<file path="src/rtl/stepper_ctrl.sv">
// Stepper motor controller: accepts absolute move and homing commands,
// paces steps with a programmable clock divider and drives a 4-wire coil
// pattern in full-step or half-step sequence.
module stepper_ctrl #(
   parameter int POS_W     = 16,
   parameter int DIV_W     = 16,
   parameter int HALF_STEP = 0,
   parameter int HOME_MAX  = 4096,
   parameter int HOLD      = 1
) (
   input  logic                    clock,
   input  logic                    reset,
   input  logic                    cmd_valid,
   output logic                    cmd_ready,
   input  logic                    cmd_home,
   input  logic signed [POS_W-1:0] cmd_target,
   input  logic [DIV_W-1:0]        cmd_period,
   input  logic                    limit_switch,
   output logic [3:0]              coil,
   output logic                    dir,
   output logic signed [POS_W-1:0] position,
   output logic                    busy,
   output logic                    done,
   output logic                    err
);

   localparam int HC_W = $clog2(HOME_MAX + 1);
   localparam logic [3:0] COIL_RST = (HOLD != 0) ? 4'b1100 : 4'b0000;

   typedef enum logic [1:0] {IDLE, MOVE, HOME, DONE} state_t;

   state_t                  state_q, state_d;
   logic signed [POS_W-1:0] position_q, position_d;
   logic signed [POS_W-1:0] target_q, target_d;
   logic [2:0]              phase_q, phase_d;
   logic                    dir_q, dir_d;
   logic [DIV_W-1:0]        timer_q, timer_d;
   logic [DIV_W-1:0]        period_q, period_d;
   logic [HC_W-1:0]         home_cnt_q, home_cnt_d;
   logic                    err_q, err_d;
   logic [3:0]              coil_q, coil_d;
   logic                    lim_meta_q, lim_s_q;
   logic                    lim_s;
   logic                    step_tick;
   logic [2:0]              phase_next;
   logic signed [POS_W-1:0] pos_next;

   // Winding pattern for a phase index; full-step uses only the low two bits.
   function automatic logic [3:0] coil_of(input logic [2:0] ph);
      logic [3:0] pat;
      if (HALF_STEP != 0) begin
         case (ph)
            3'd0:    pat = 4'b1000;
            3'd1:    pat = 4'b1100;
            3'd2:    pat = 4'b0100;
            3'd3:    pat = 4'b0110;
            3'd4:    pat = 4'b0010;
            3'd5:    pat = 4'b0011;
            3'd6:    pat = 4'b0001;
            default: pat = 4'b1001;
         endcase
      end else begin
         case (ph[1:0])
            2'd0:    pat = 4'b1100;
            2'd1:    pat = 4'b0110;
            2'd2:    pat = 4'b0011;
            default: pat = 4'b1001;
         endcase
      end
      return pat;
   endfunction

   // Two-flop synchroniser so the asynchronous home switch never reaches the FSM raw.
   always_ff @(posedge clock or negedge reset) begin
      if (!reset) begin
         lim_meta_q <= 1'b0;
         lim_s_q    <= 1'b0;
      end else begin
         lim_meta_q <= limit_switch;
         lim_s_q    <= lim_meta_q;
      end
   end

   assign lim_s = lim_s_q;

   // Controller state register; coil is registered so the reset pattern is exact in every mode.
   always_ff @(posedge clock or negedge reset) begin
      if (!reset) begin
         state_q    <= IDLE;
         position_q <= '0;
         target_q   <= '0;
         phase_q    <= 3'd0;
         dir_q      <= 1'b0;
         timer_q    <= '0;
         period_q   <= DIV_W'(1);
         home_cnt_q <= '0;
         err_q      <= 1'b0;
         coil_q     <= COIL_RST;
      end else begin
         state_q    <= state_d;
         position_q <= position_d;
         target_q   <= target_d;
         phase_q    <= phase_d;
         dir_q      <= dir_d;
         timer_q    <= timer_d;
         period_q   <= period_d;
         home_cnt_q <= home_cnt_d;
         err_q      <= err_d;
         coil_q     <= coil_d;
      end
   end

   // Next-state logic: command acceptance, step pacing, limit handling and homing timeout.
   always_comb begin
      state_d    = state_q;
      position_d = position_q;
      target_d   = target_q;
      phase_d    = phase_q;
      dir_d      = dir_q;
      timer_d    = timer_q;
      period_d   = period_q;
      home_cnt_d = home_cnt_q;
      err_d      = err_q;

      step_tick  = (timer_q == (period_q - DIV_W'(1)));
      phase_next = dir_q ? (phase_q - 3'd1) : (phase_q + 3'd1);
      if (HALF_STEP == 0) begin
         phase_next[2] = 1'b0;
      end
      pos_next = dir_q ? (position_q - POS_W'(1)) : (position_q + POS_W'(1));

      case (state_q)
         IDLE: begin
            if (cmd_valid) begin
               err_d      = 1'b0;
               target_d   = cmd_target;
               period_d   = (cmd_period == '0) ? DIV_W'(1) : cmd_period;
               timer_d    = '0;
               home_cnt_d = '0;
               if (cmd_home) begin
                  dir_d   = 1'b1;
                  state_d = HOME;
               end else if (cmd_target == position_q) begin
                  state_d = DONE;
               end else begin
                  dir_d   = (cmd_target < position_q);
                  state_d = MOVE;
               end
            end
         end
         MOVE: begin
            if (dir_q && lim_s) begin
               position_d = '0;
               state_d    = DONE;
            end else if (step_tick) begin
               timer_d    = '0;
               position_d = pos_next;
               phase_d    = phase_next;
               if (pos_next == target_q) begin
                  state_d = DONE;
               end
            end else begin
               timer_d = timer_q + DIV_W'(1);
            end
         end
         HOME: begin
            if (lim_s) begin
               position_d = '0;
               state_d    = DONE;
            end else if (step_tick) begin
               timer_d    = '0;
               position_d = pos_next;
               phase_d    = phase_next;
               home_cnt_d = home_cnt_q + HC_W'(1);
               if (home_cnt_q == HC_W'(HOME_MAX - 1)) begin
                  err_d   = 1'b1;
                  state_d = DONE;
               end
            end else begin
               timer_d = timer_q + DIV_W'(1);
            end
         end
         default: begin
            state_d = IDLE;
         end
      endcase

      coil_d = ((HOLD == 0) && (state_d == IDLE)) ? 4'b0000 : coil_of(phase_d);
   end

   assign cmd_ready = (state_q == IDLE);
   assign busy      = (state_q == MOVE) || (state_q == HOME);
   assign done      = (state_q == DONE);
   assign coil      = coil_q;
   assign dir       = dir_q;
   assign position  = position_q;
   assign err       = err_q;

endmodule
</file>
<file path="config.mk">
export PLATFORM = asap7
export DESIGN_NAME = stepper_ctrl
export DESIGN_NICKNAME = d
export VERILOG_FILES = /design/src/rtl/stepper_ctrl.sv
export SDC_FILE = /design/constraint.sdc
export NUM_CORES = 1
export LEC_CHECK = 0
export ABC_AREA = 0
export BUFFER_PORTS_ARGS = -buffer_cell BUFx3_ASAP7_75t_R
export CAP_MARGIN = 20
export CORE_MARGIN = 2.5
export CORE_UTILIZATION = 45
export CORNER = WC
export DETAILED_ROUTE_END_ITERATION = 8
export PLACE_DENSITY = 0.71
export SYNTH_ARGS = -nofsm -noshare
export SYNTH_HDL_FRONTEND = slang
export SYNTH_SLANG_ARGS = --single-unit
</file>
<file path="constraint.sdc">
# times in ps, capacitances in fF
create_clock -name clock -period 835 [get_ports clock]
set_input_delay 41.75 -clock clock [delete_from_list [all_inputs] [get_ports clock]]
set_output_delay 41.75 -clock clock [all_outputs]
set_load 0.5 [all_outputs]
</file>
Yosys cells after proc, flatten, opt, wreduce, memory -nomap -nowiden
Index checks and enable logic that the tools add are counted.

operators by class
  add/sub/neg operators = 7
  multiplexer cells = 38
  reduce and logical (&&, ||, !) cells = 15
  order comparisons = 1
  eq/ne operators = 19

operator list
  kind                                                count
  2-to-1 mux 16 bit                                   9
  == test 16 bit                                      3
  case mux 16 bit (3 select lines)                    1
  2-to-1 mux 13 bit                                   3
  case mux 16 bit (2 select lines)                    1
  case mux 13 bit (2 select lines)                    1
  2-to-1 mux 2 bit                                    10
  adder 16 x 1 -> 16 bit, second input constant       1
  adder 16 x 2 -> 16 bit, second input constant       1
  logical NOT 16 bit                                  1
  < comparator 16 bit                                 1
  subtractor 16 x 1 -> 16 bit, second input constant  1
  subtractor 16 x 2 -> 16 bit, second input constant  1
  adder 13 x 1 -> 13 bit, second input constant       1
  == test 13 x 12 -> 1 bit, second input constant     1
  inequality test 2 bit, second input constant        6
  inequality test 3 bit, second input constant        4
  case mux 4 bit (3 select lines)                     1
  AND reduction 5 bit                                 2
  2-to-1 mux 3 bit                                    3
  AND reduction 4 bit                                 2
  == test 2 bit, second input constant                3
  2-to-1 mux 1 bit                                    6
  case mux 2 bit (3 select lines)                     1
  12 further kinds                                    16

storage, ports and cells
  register bits after elaboration = 90
  output and inout port bits = 25

Longest topological paths before layout
Gate-level depths: netlist (run 1).

  depth after elaboration = 7
  mapped depth = 12
  depth with buffers taken out = 10

Least setup slack after synthesis (run 1)
OpenSTA, ideal clock, no wires.

  path kind = reg2reg
  from = reg dir_q (netlist: dir)
  to = reg state_q[1]
  library setup time = 34.0 ps
  arrival time = 711.8 ps
  data required time = 801.0 ps
  stages on the path, launching flop included = 12
  path slack = 89.2 ps
  period minus slack after synthesis = 745.8 ps
  path through = DFFASRHQNx1 INVx1 BUFx2 FAx1 OR4x1 OR5x1 OA21x2 XNOR2x2 AND5x1 AND4x1 AND5x1 OA21x2

between the ends
  word-level cells in the longest chain between the ends = 4

RTL lines
  element                          line  text
  from (decl)                      36    logic dir_q, dir_d;
  from (signal assigned)           104   dir_q <= dir_d;
  2-to-1 mux 16 bit                130   pos_next = dir_q ? (position_q - POS_W'(1)) : (position_q + POS_W'(1));
  == test 16 bit                   159   if (pos_next == target_q) begin
  inequality test 3 bit (no line)  -
  AND reduction 5 bit (no line)    -
  to (signal assigned)             100   state_q <= state_d;
  to (decl)                        32    state_t state_q, state_d;

Parallel ways exist; a longest one is shown, timed or not.
A chain may end at the register's enable or synchronous reset.

Worst setup path after layout (run 1)
  from = reg period_q[6]
  to = reg state_q[1]

between the ends
  word-level cells in the longest chain between the ends = 4

RTL lines
  element                            line  text
  from (decl)                        38    logic [DIV_W-1:0] period_q, period_d;
  from (signal assigned)             106   period_q <= period_d;
  subtractor 16 x 1 -> 16 bit (*)    125   step_tick = (timer_q == (period_q - DIV_W'(1)));
  == test 16 bit (*)                 125
  inequality test 3 bit (no line)    -
  AND reduction 5 bit (no line) (*)  -

Mark *: on every way between the ends. The rest lies on a longest branch, timed or not.

==> impl_metrics.csv, run 1 <==
group,metric,value,unit
run_status,status,"finished clean",
timing,hold_viol,0,
power_and_ir_drop,powerDensity,4376,nW/um^2
yosys,synth_flop_cell,"DFFASRHQNx1",
placed_design,place_area,109.9,sq um
yosys,synthCells,772,
yosys,synthTopCellsByCount,"AO21x1, DFFASRHQNx1, INVx1",
setup_path,cp_data_required_time,904,ps
placed_design,dp_hpwl,1.693,mm
cts,clk_path_buf_depth,2,
placed_design,port_buffers,61,
placed_design,place_congestion,0.5588,
cts,cts.sinks,88,
floorplanning,rows,54,
cts,cts_inserted_buffers,9,
yosys,synth_compound_area_share,21.53,%
power_and_ir_drop,peakVddDrop,1.470,mV
global_routing,grt_max_degree,66,
floorplanning,start_util,46.58,%
route,vias,7916,
yosys,synth_adder_area_share,0.3301,%
final_layout,postLayoutCoreUtil,53.24,%
route,wl_m3,1.093,mm
yosys,synth_area_leaders,"DFFASRHQNx1, XNOR2x2, AO21x1, NOR2x1, INVx1",
timing,rsz0062_at_grt,"false",
final_layout,drive_above_1_share,34.32,%
timing,slew_headroom,24.90,%
route,wl_m2,856,um
final_layout,multiInputGateArea,59.68,sq um
route,viasPerCell,7.503,
final_layout,layout.cells.non_filler,1055,
route,drt_pass1_iterations,4,
final_layout,finalInstanceArea,116.1,sq um
yosys,synth_simple_gate_area_share,25.36,%
setup_path,crit_top_cell,"AND5x1",
floorplanning,die_height,20.02,um
yosys,yosysTopAreaCell,"DFFASRHQNx1",
yosys,synth_most_common_cell,"AO21x1",
floorplanning,die_area,401.0,sq um
route,dr_wl_m4,241,um
yosys,syn_area,101.6,sq um
floorplanning,die_x,20.02,um
setup_path,crit_chain,"AND5x1 > AND3x1 > XNOR2x2 > AO21x1 > OR5x1 > NOR2x1 > AND5x1 > OA21x2",
cts,root_buffer,"BUFx4",
route,ant_nets,0,
timing,fmaxAchievable,1357,MHz
timing,tns,0,ps
yosys,yosys_warnings,1,
route,drcViolationCount,0,
timing,slew_violations,0,
timing,period_minus_slack,737.1,ps
cts,cts_resized,0,
setup_path,slowest_delay,131,ps
yosys,synth-seq-area-share,32.84,%
final_layout,seqCellArea,33.36,sq um
final_layout,fillerInstances,1176,
route,wl,2.281,mm
setup_path,arrival,806,ps
yosys,synth_cell_types,45,
global_routing,grt_pass1_vias,6931,
cts,clkLatencyLatePin,99,ps
run,drv_cap,0,
setup_path,rr_startpoint,"period_q[6]",
global_routing,grt_usage,6.663,%
route,wl_per_cell,2.162,um
global_routing,grt_pass1_wl,3.544,mm
timing,post-route-period-util,88.27,%
route,drtIter0Drc,263,
yosys,synthXorXnorAreaFrac,11.53,%
timing,tightest_slew,240.3,ps
placed_design,dp_cells,979,
cts,cts.clk_slew.worst_paths,42,ps
setup_path,path_class,"register to register",
setup_path,critPathCaptureType,"register",
timing,setup_viol,0,
setup_path,worstPathMaxFanout,17,
cts,cts_tree,"built",
setup_path,slowest_stage,"DFFASRHQNx1",
worst_hold_path,hp-class,"primary input to async pin",
cts,h-tree-depth,3,
timing,skew,8.145,ps
placed_design,pre_cts_ws,114.1,ps
setup_path,crit_start,"period_q[6]",
yosys,syn_area_per_cell,0.1316,sq um
setup_path,cp-start-kind,"register",
yosys,synth_comb_area_leader,"simple AND/OR/NAND/NOR gates",
yosys,yosysTopAreaCellShare,32.84,%
yosys,ys_ff_latch,88,
global_routing,gr-total-overflow,0,
power_and_ir_drop,p_leak,1212,nW
floorplanning,fp.coreArea,218.1,sq um
timing,setup_ws,97.90,ps
yosys,synth-async-reset-ratio,100.0,%
floorplanning,pin_count,62,
final_layout,finalNetCount,981,
final_layout,antennaDiodeCount,0,
final_layout,area_delta_synth_final,14.31,%
setup_path,r2r_slack,98,ps
-- critical path, delay by kind of cell, from the launching register on --
kind / cells / cell delay, ps
simple gates: 5 / 449
compound gates: 2 / 68
xor+xnor: 1 / 57
flops: 1 / 131
-- final timing paths --
kind                            cells past startpoint          to
worst max-delay path                                8  state_q[1]
worst min-delay path                                2  timer_q[1]
worst max register to register                      8  state_q[1]
worst min register to register                      1       lim_s
max in group asynchronous                           3     coil[3]
min in group clock                                  3         dir
-- per-stage QoR --
step                       power, W  hold WS, ps
after floorplan           0.0004115       -1.092
after global placement    0.0004412        46.70
after detailed placement  0.0004426        46.63
after CTS                 0.0005078       0.1358
after global routing      0.0005283        7.878
final                     0.0005082        11.03
-- power breakdown --
group          switching [W]  internal, W   total, W
Sequential         0.0000302     0.000106   0.000137
Clock              0.0000351    0.0000271  0.0000622
Combinational       0.000146     0.000163   0.000309
-- per-layer routing --
metal	vias up	part of all wire, %	track usage [%]
M7	-	0	0
M2	4396	38	15.77
M4	58	11	1.600
M1	2990	-	-
M5	0	3.9	2.368
M6	0	0	0
M3	472	48	12.74
-- logic make-up (layout without fill, tap and decap cells) --
group,after synthesis,in the layout
buf+inv,144,232
xor+xnor,73,73
simple gates,262,262
fa+ha+maj,2,2
other cells,1,88
flops,88,88
compound gates,202,202
-- cell type report --
type / instances / area share [%]
well taps: 108 / 2.712
tie cells: 88 / 3.315
clock inverters: 3 / 0.2511
inverters: 85 / 3.202
multi-input cells: 539 / 51.39
repair buffers: 132 / 9.129
clock buffers: 12 / 1.268
flip-flops and latches: 88 / 28.73
-- sequential cells by signal, indices dropped and copies added (netlist names) --
name	flops
coil	3
dir	1
err	1
home_cnt_q	13
lim_meta_q	1
lim_s	1
period_q	16
phase_q	2
position	16
state_q	2
target_q	16
timer_q	16
-- timing repair --
action	in CTS	in global routing
setup buffers	0	0
endpoints found under the hold margin	84	1
hold buffers	60	1
-- placed cells by master (no fill, tap or decap), drive strengths merged, types with 4 or more instances in the layout --
cell	synthesis	routed
AND5	16	16
BUF	59	144
XNOR2	58	58
NOR2	44	44
INV	85	88
NAND3	4	4
NAND2	20	20
OAI21	10	10
AO221	12	12
OR2	22	22
AND3	27	27
OR3	31	31
OAI22	5	5
AOI21	13	13
TIEHI	1	88
OA211	11	11
AND4	29	29
AO21	92	92
OA21	26	26
DFFASRHQN	88	88
OR5	16	16
AND2	26	26
AO32	16	16
XOR2	15	15
AO22	4	4
AOI22	4	4
OR4	25	25
No activity file was read; power rests on OpenSTA's default activity.
==> run 2, diff against run 1 <==
==> constraint.sdc (replaced) <==
# times in ps, capacitances in fF
create_clock -name clock -period 835 [get_ports clock]
set_input_delay 83.5 -clock clock [delete_from_list [all_inputs] [get_ports clock]]
set_output_delay 83.5 -clock clock [all_outputs]
set_load 0.5 [all_outputs]
==> run 2 against run 1 <==
Net effect:
- flip-flop and latch count unchanged
- combinational power about the same
- fmax fell by 0.15%
- setup slack lost 1.1 ps
==> impl_metrics.csv, run 2 (synthesis results as in run 1) <==
group,metric,value,unit
run_status,status,"finished clean",
timing,skew,8.226,ps
setup_path,r2r_end,"home_cnt_q[12]",
setup_path,cp_data_required_time,904,ps
power_and_ir_drop,powerDensity,4498,nW/um^2
cts,clk_path_buf_depth,2,
placed_design,dp_hpwl,1.721,mm
floorplanning,die_area,401.0,sq um
cts,cts_inserted_buffers,9,
final_layout,antennaDiodeCount,0,
final_layout,drive_above_1_share,30.03,%
route,viasPerCell,7.649,
setup_path,slowest_delay,131,ps
setup_path,crit_chain,"AND5x1 > AND3x1 > XNOR2x2 > AO21x1 > OR5x1 > NOR2x1 > AND5x1 > AO32x1",
final_layout,finalNetCount,922,
global_routing,grt_usage,6.734,%
timing,slew_violations,0,
cts,h-tree-depth,3,
worst_hold_path,hp-class,"primary input to async pin",
timing,setup_viol,0,
setup_path,rr_startpoint,"period_q[6]",
run,drv_cap,0,
setup_path,crit_start,"period_q[6]",
setup_path,cp-start-kind,"register",
route,wl_per_cell,2.275,um
route,drcViolationCount,0,
floorplanning,start_util,46.58,%
route,wl,2.268,mm
final_layout,area_delta_synth_final,10.22,%
cts,cts_tree,"built",
cts,cts_setup_buffers,0,
setup_path,critPathCaptureType,"register",
final_layout,fillerInstances,1197,
route,wl_m3,1.063,mm
placed_design,pre_cts_ws,108.8,ps
route,drt_pass1_iterations,4,
placed_design,place_congestion,0.5726,
timing,tns,0,ps
setup_path,path_class,"register to register",
power_and_ir_drop,peakVddDrop,1.373,mV
cts,clkLatencyLatePin,98,ps
setup_path,r2r_slack,97,ps
route,ant_nets,0,
setup_path,arrival,807,ps
global_routing,grt_pass1_wl,3.594,mm
route,drtIter0Drc,241,
timing,period_minus_slack,738.2,ps
power_and_ir_drop,total_power,0.0005036,W
final_layout,final_common_cell,"AO21x1",
timing,tightest_slew,247.5,ps
final_layout,final_cell_mix,"AO21x1, DFFASRHQNx1, TIEHIx1, INVx1, BUFx3",
timing,post-route-period-util,88.41,%
timing,fmaxAchievable,1355,MHz
cts,root_buffer,"BUFx4",
floorplanning,fp.coreArea,218.1,sq um
timing,slew_headroom,22.67,%
route,vias,7626,
setup_path,crit_top_cell,"AND5x1",
setup_path,ff2ff_path_depth,8,
timing,hold_viol,0,
floorplanning,rows,54,
placed_design,port_buffers,61,
timing,rsz0062_at_grt,"false",
global_routing,gr-total-overflow,0,
floorplanning,die_x,20.02,um
setup_path,worstPathMaxFanout,17,
global_routing,grt_pass1_vias,6894,
power_and_ir_drop,p_leak,1154,nW
cts,cts.sinks,88,
floorplanning,die_height,20.02,um
setup_path,crit_end,"home_cnt_q[12]",
timing,setup_ws,96.80,ps
cts,cts.clk_slew.worst_paths,44,ps
route,dr_wl_m4,262,um
floorplanning,pin_count,62,
setup_path,slowest_stage,"DFFASRHQNx1",
route,wl_m2,848,um
global_routing,grt_max_degree,52,
run 2: final cells by class:
class / count / area (sq um) / share of cell area [%]
Tie cell: 88 / 3.849 / 3.438
Clock buffer: 11 / 1.298 / 1.159
Clock inverter: 5 / 0.6561 / 0.5860
Inverter: 85 / 3.718 / 3.321
Sequential cell: 88 / 33.36 / 29.80
Multi-Input combinational cell: 539 / 59.68 / 53.30
Tap cell: 108 / 3.149 / 2.813
Timing Repair Buffer: 73 / 6.255 / 5.587
run 2: layer usage:
layer / vias up / share of wire (%) / track usage [%]
M4: 60 / 12 / 1.878
M2: 4207 / 37 / 15.95
M3: 486 / 47 / 12.80
M6: 0 / 0 / 0
M5: 0 / 4.1 / 2.210
M7: - / 0 / 0
M1: 2873 / - / -
run 2: power breakdown:
part | switching, W | total, W | internal (W)
Clock | 0.0000363 | 0.0000613 | 0.0000250
Combinational | 0.000145 | 0.000306 | 0.000160
Sequential | 0.0000301 | 0.000136 | 0.000106
run 2: critical path: cells and delay by family (launching register included):
family	cells	cell delay [ps]
flops	1	131
simple gates	5	444
xor+xnor	1	57
compound gates	2	71
run 2: how the worst min path moves through the flow:
stage / from / end / slack [ps]
2_1_floorplan: reset / coil[2] / 41
3_3_place_gp: lim_meta_q / lim_s / 73
3_5_place_dp: lim_meta_q / lim_s / 72
4_1_cts: limit_switch / lim_meta_q / 3
5_1_grt: cmd_period[8] / period_q[8] / 1
6_report: reset / timer_q[0] / 6
run 2: repair_timing:
action	4_1_cts	5_1_grt
gates resized for setup	0	0
endpoints found under the hold margin	1	1
endpoints found under the setup margin	0	0
hold buffers	1	1
run 2: metrics by stage:
| stage | utilization (%) | hold slack, ps | cell area, sq um | std cells |
|---|---|---|---|---|
| global placement | 50.37 | 73.13 | 109.9 | 979 |
| CTS | 51.30 | 2.711 | 111.9 | 996 |
| finish | 51.34 | 5.837 | 112.0 | 997 |
| global route | 51.34 | 1.337 | 112.0 | 997 |
| floorplan | - | 40.66 | 105.4 | 859 |
| detailed placement | 50.37 | 72.25 | 109.9 | 979 |
==> run 3, diff against run 2 <==
Settings changed: CORE_UTILIZATION 45 to 52, PLACE_DENSITY 0.71 to 0.79.
==> run 3 against run 2 <==
Net effect:
- via count is 1.3% higher
- clock skew hardly changed
- sequential share of layout area is 0.11 points higher
- largest cell class unchanged
- combinational power hardly changed
==> impl_metrics.csv, run 3 (synthesis results as in run 1) <==
group,metric,value,unit
run_status,status,"finished clean",
setup_path,cp_data_required_time,904,ps
setup_path,crit_chain,"AND5x1 > AND3x1 > XNOR2x2 > AO21x1 > OR5x1 > NOR2x1 > AND5x1 > AO32x1",
cts,hold_buffers,1,
final_layout,final_cell_mix,"AO21x1, DFFASRHQNx1, TIEHIx1, INVx1, BUFx3",
route,drcViolationCount,0,
placed_design,place_congestion,0.5565,
setup_path,critPathCaptureType,"register",
global_routing,grt_max_degree,52,
route,ant_nets,0,
setup_path,critPathBufInv,0,
final_layout,finalInstanceArea,111.6,sq um
route,viasPerCell,7.801,
timing,tightest_slew,249.9,ps
route,wl,2.186,mm
timing,post-route-period-util,88.64,%
setup_path,slowest_delay,129,ps
timing,setup_viol,0,
placed_design,port_buffers,61,
cts,cts.sinks,88,
floorplanning,start_util,52.95,%
global_routing,grt_usage,7.168,%
global_routing,grt_pass1_vias,6710,
floorplanning,die_height,18.98,um
setup_path,path_class,"register to register",
timing,skew,8.244,ps
cts,cts_resized,0,
timing,fmaxAchievable,1351,MHz
timing,rsz0062_at_grt,"false",
setup_path,arrival,809,ps
final_layout,seqCellArea,33.36,sq um
worst_hold_path,min_delay_path_depth,2,
setup_path,cp-start-kind,"register",
final_layout,area_delta_synth_final,9.832,%
global_routing,gr-total-overflow,0,
cts,cts_setup_buffers,0,
timing,slew_violations,0,
setup_path,worstPathMaxFanout,17,
floorplanning,pin_count,62,
global_routing,grt_pass1_wl,3.432,mm
route,drtIter0Drc,259,
floorplanning,rows,51,
floorplanning,fp.coreArea,191.8,sq um
final_layout,finalNetCount,922,
cts,clk_path_buf_depth,2,
timing,tns,0,ps
placed_design,place_area,109.6,sq um
cts,cts_tree,"built",
setup_path,cp.depth,8,
cts,root_buffer,"BUFx4",
setup_path,crit_family,"simple AND/OR/NAND/NOR gates",
timing,period_minus_slack,740.1,ps
timing,slew_headroom,21.91,%
final_layout,multiInputGateArea,59.68,sq um
final_layout,fillerInstances,1031,
cts,cts_inserted_buffers,9,
cts,clkLatencyLatePin,98,ps
cts,cts.clk_slew.worst_paths,46,ps
run,drv_cap,0,
setup_path,slowest_stage,"DFFASRHQNx1",
final_layout,drive_above_1_share,29.95,%
route,drt_pass1_iterations,4,
worst_hold_path,hp-class,"primary input to register",
placed_design,dp_hpwl,1.642,mm
route,vias,7723,
power_and_ir_drop,powerDensity,4464,nW/um^2
final_layout,final_common_cell,"AO21x1",
setup_path,ff2ff_path_depth,8,
timing,hold_viol,0,
final_layout,antennaDiodeCount,0,
floorplanning,die_x,18.98,um
power_and_ir_drop,peakVddDrop,1.591,mV
floorplanning,die_area,360.1,sq um
power_and_ir_drop,p_leak,1150,nW
route,wl_per_cell,2.208,um
cts,h-tree-depth,3,
setup_path,crit_top_cell,"AND5x1",
==> run 3: changes by cell type in the layout (fill, tap and decap cells not counted), sizes merged <==
cell,previous run,this run
BUF,84,82
INV,89,90
==> run 3: cell type report <==
class | count | share of cell area [%]
Tap cell | 102 | 2.666
Multi-Input combinational cell | 539 | 53.49
Sequential cell | 88 | 29.90
Inverter | 85 | 3.332
Clock buffer | 9 | 0.8233
Tie cell | 88 | 3.450
Timing Repair Buffer | 73 | 5.672
Clock inverter | 6 | 0.6665
==> run 3: per-stage QoR <==
step           setup slack (ps)  instances  hold WS (ps)  total power (W)  utilization (%)
2_1_floorplan             89.22        859         40.66        0.0004115                -
3_3_place_gp              121.3        971         68.87        0.0004407            57.14
3_5_place_dp              105.0        971         68.64        0.0004423            57.14
4_1_cts                   99.11        987         1.034        0.0004966            58.04
5_1_grt                   75.13        990        0.3185        0.0005170            58.15
6_report                  94.89        990         8.073        0.0004980            58.15
==> run 3: path summary, 6_finish.rpt <==
kind,slack (ps),to,from
setup reg to reg,95,home_cnt_q[12],period_q[3]
min in group asynchronous,23,timer_q[0],reset
hold / removal,8,target_q[13],cmd_target[13]
setup / recovery,95,home_cnt_q[12],period_q[3]
hold reg to reg,68,lim_s,lim_meta_q
max in group asynchronous,614,position[13],reset
==> run 3: routing by layer <==
metal | wire length (um) | GRT usage, % | vias to the layer above
M3 | 1100 | 14.73 | 550
M7 | 0 | 0 | -
M5 | 58 | 1.488 | 2
M1 | - | - | 2872
M4 | 266 | 2.545 | 60
M2 | 760 | 15.96 | 4239
M6 | 0 | 0 | 0
==> run 3: power by group <==
part	internal, W	switching (W)
Combinational	0.000160	0.000146
Sequential	0.000106	0.0000298
Clock	0.0000185	0.0000368
Total	0.000285	0.000212
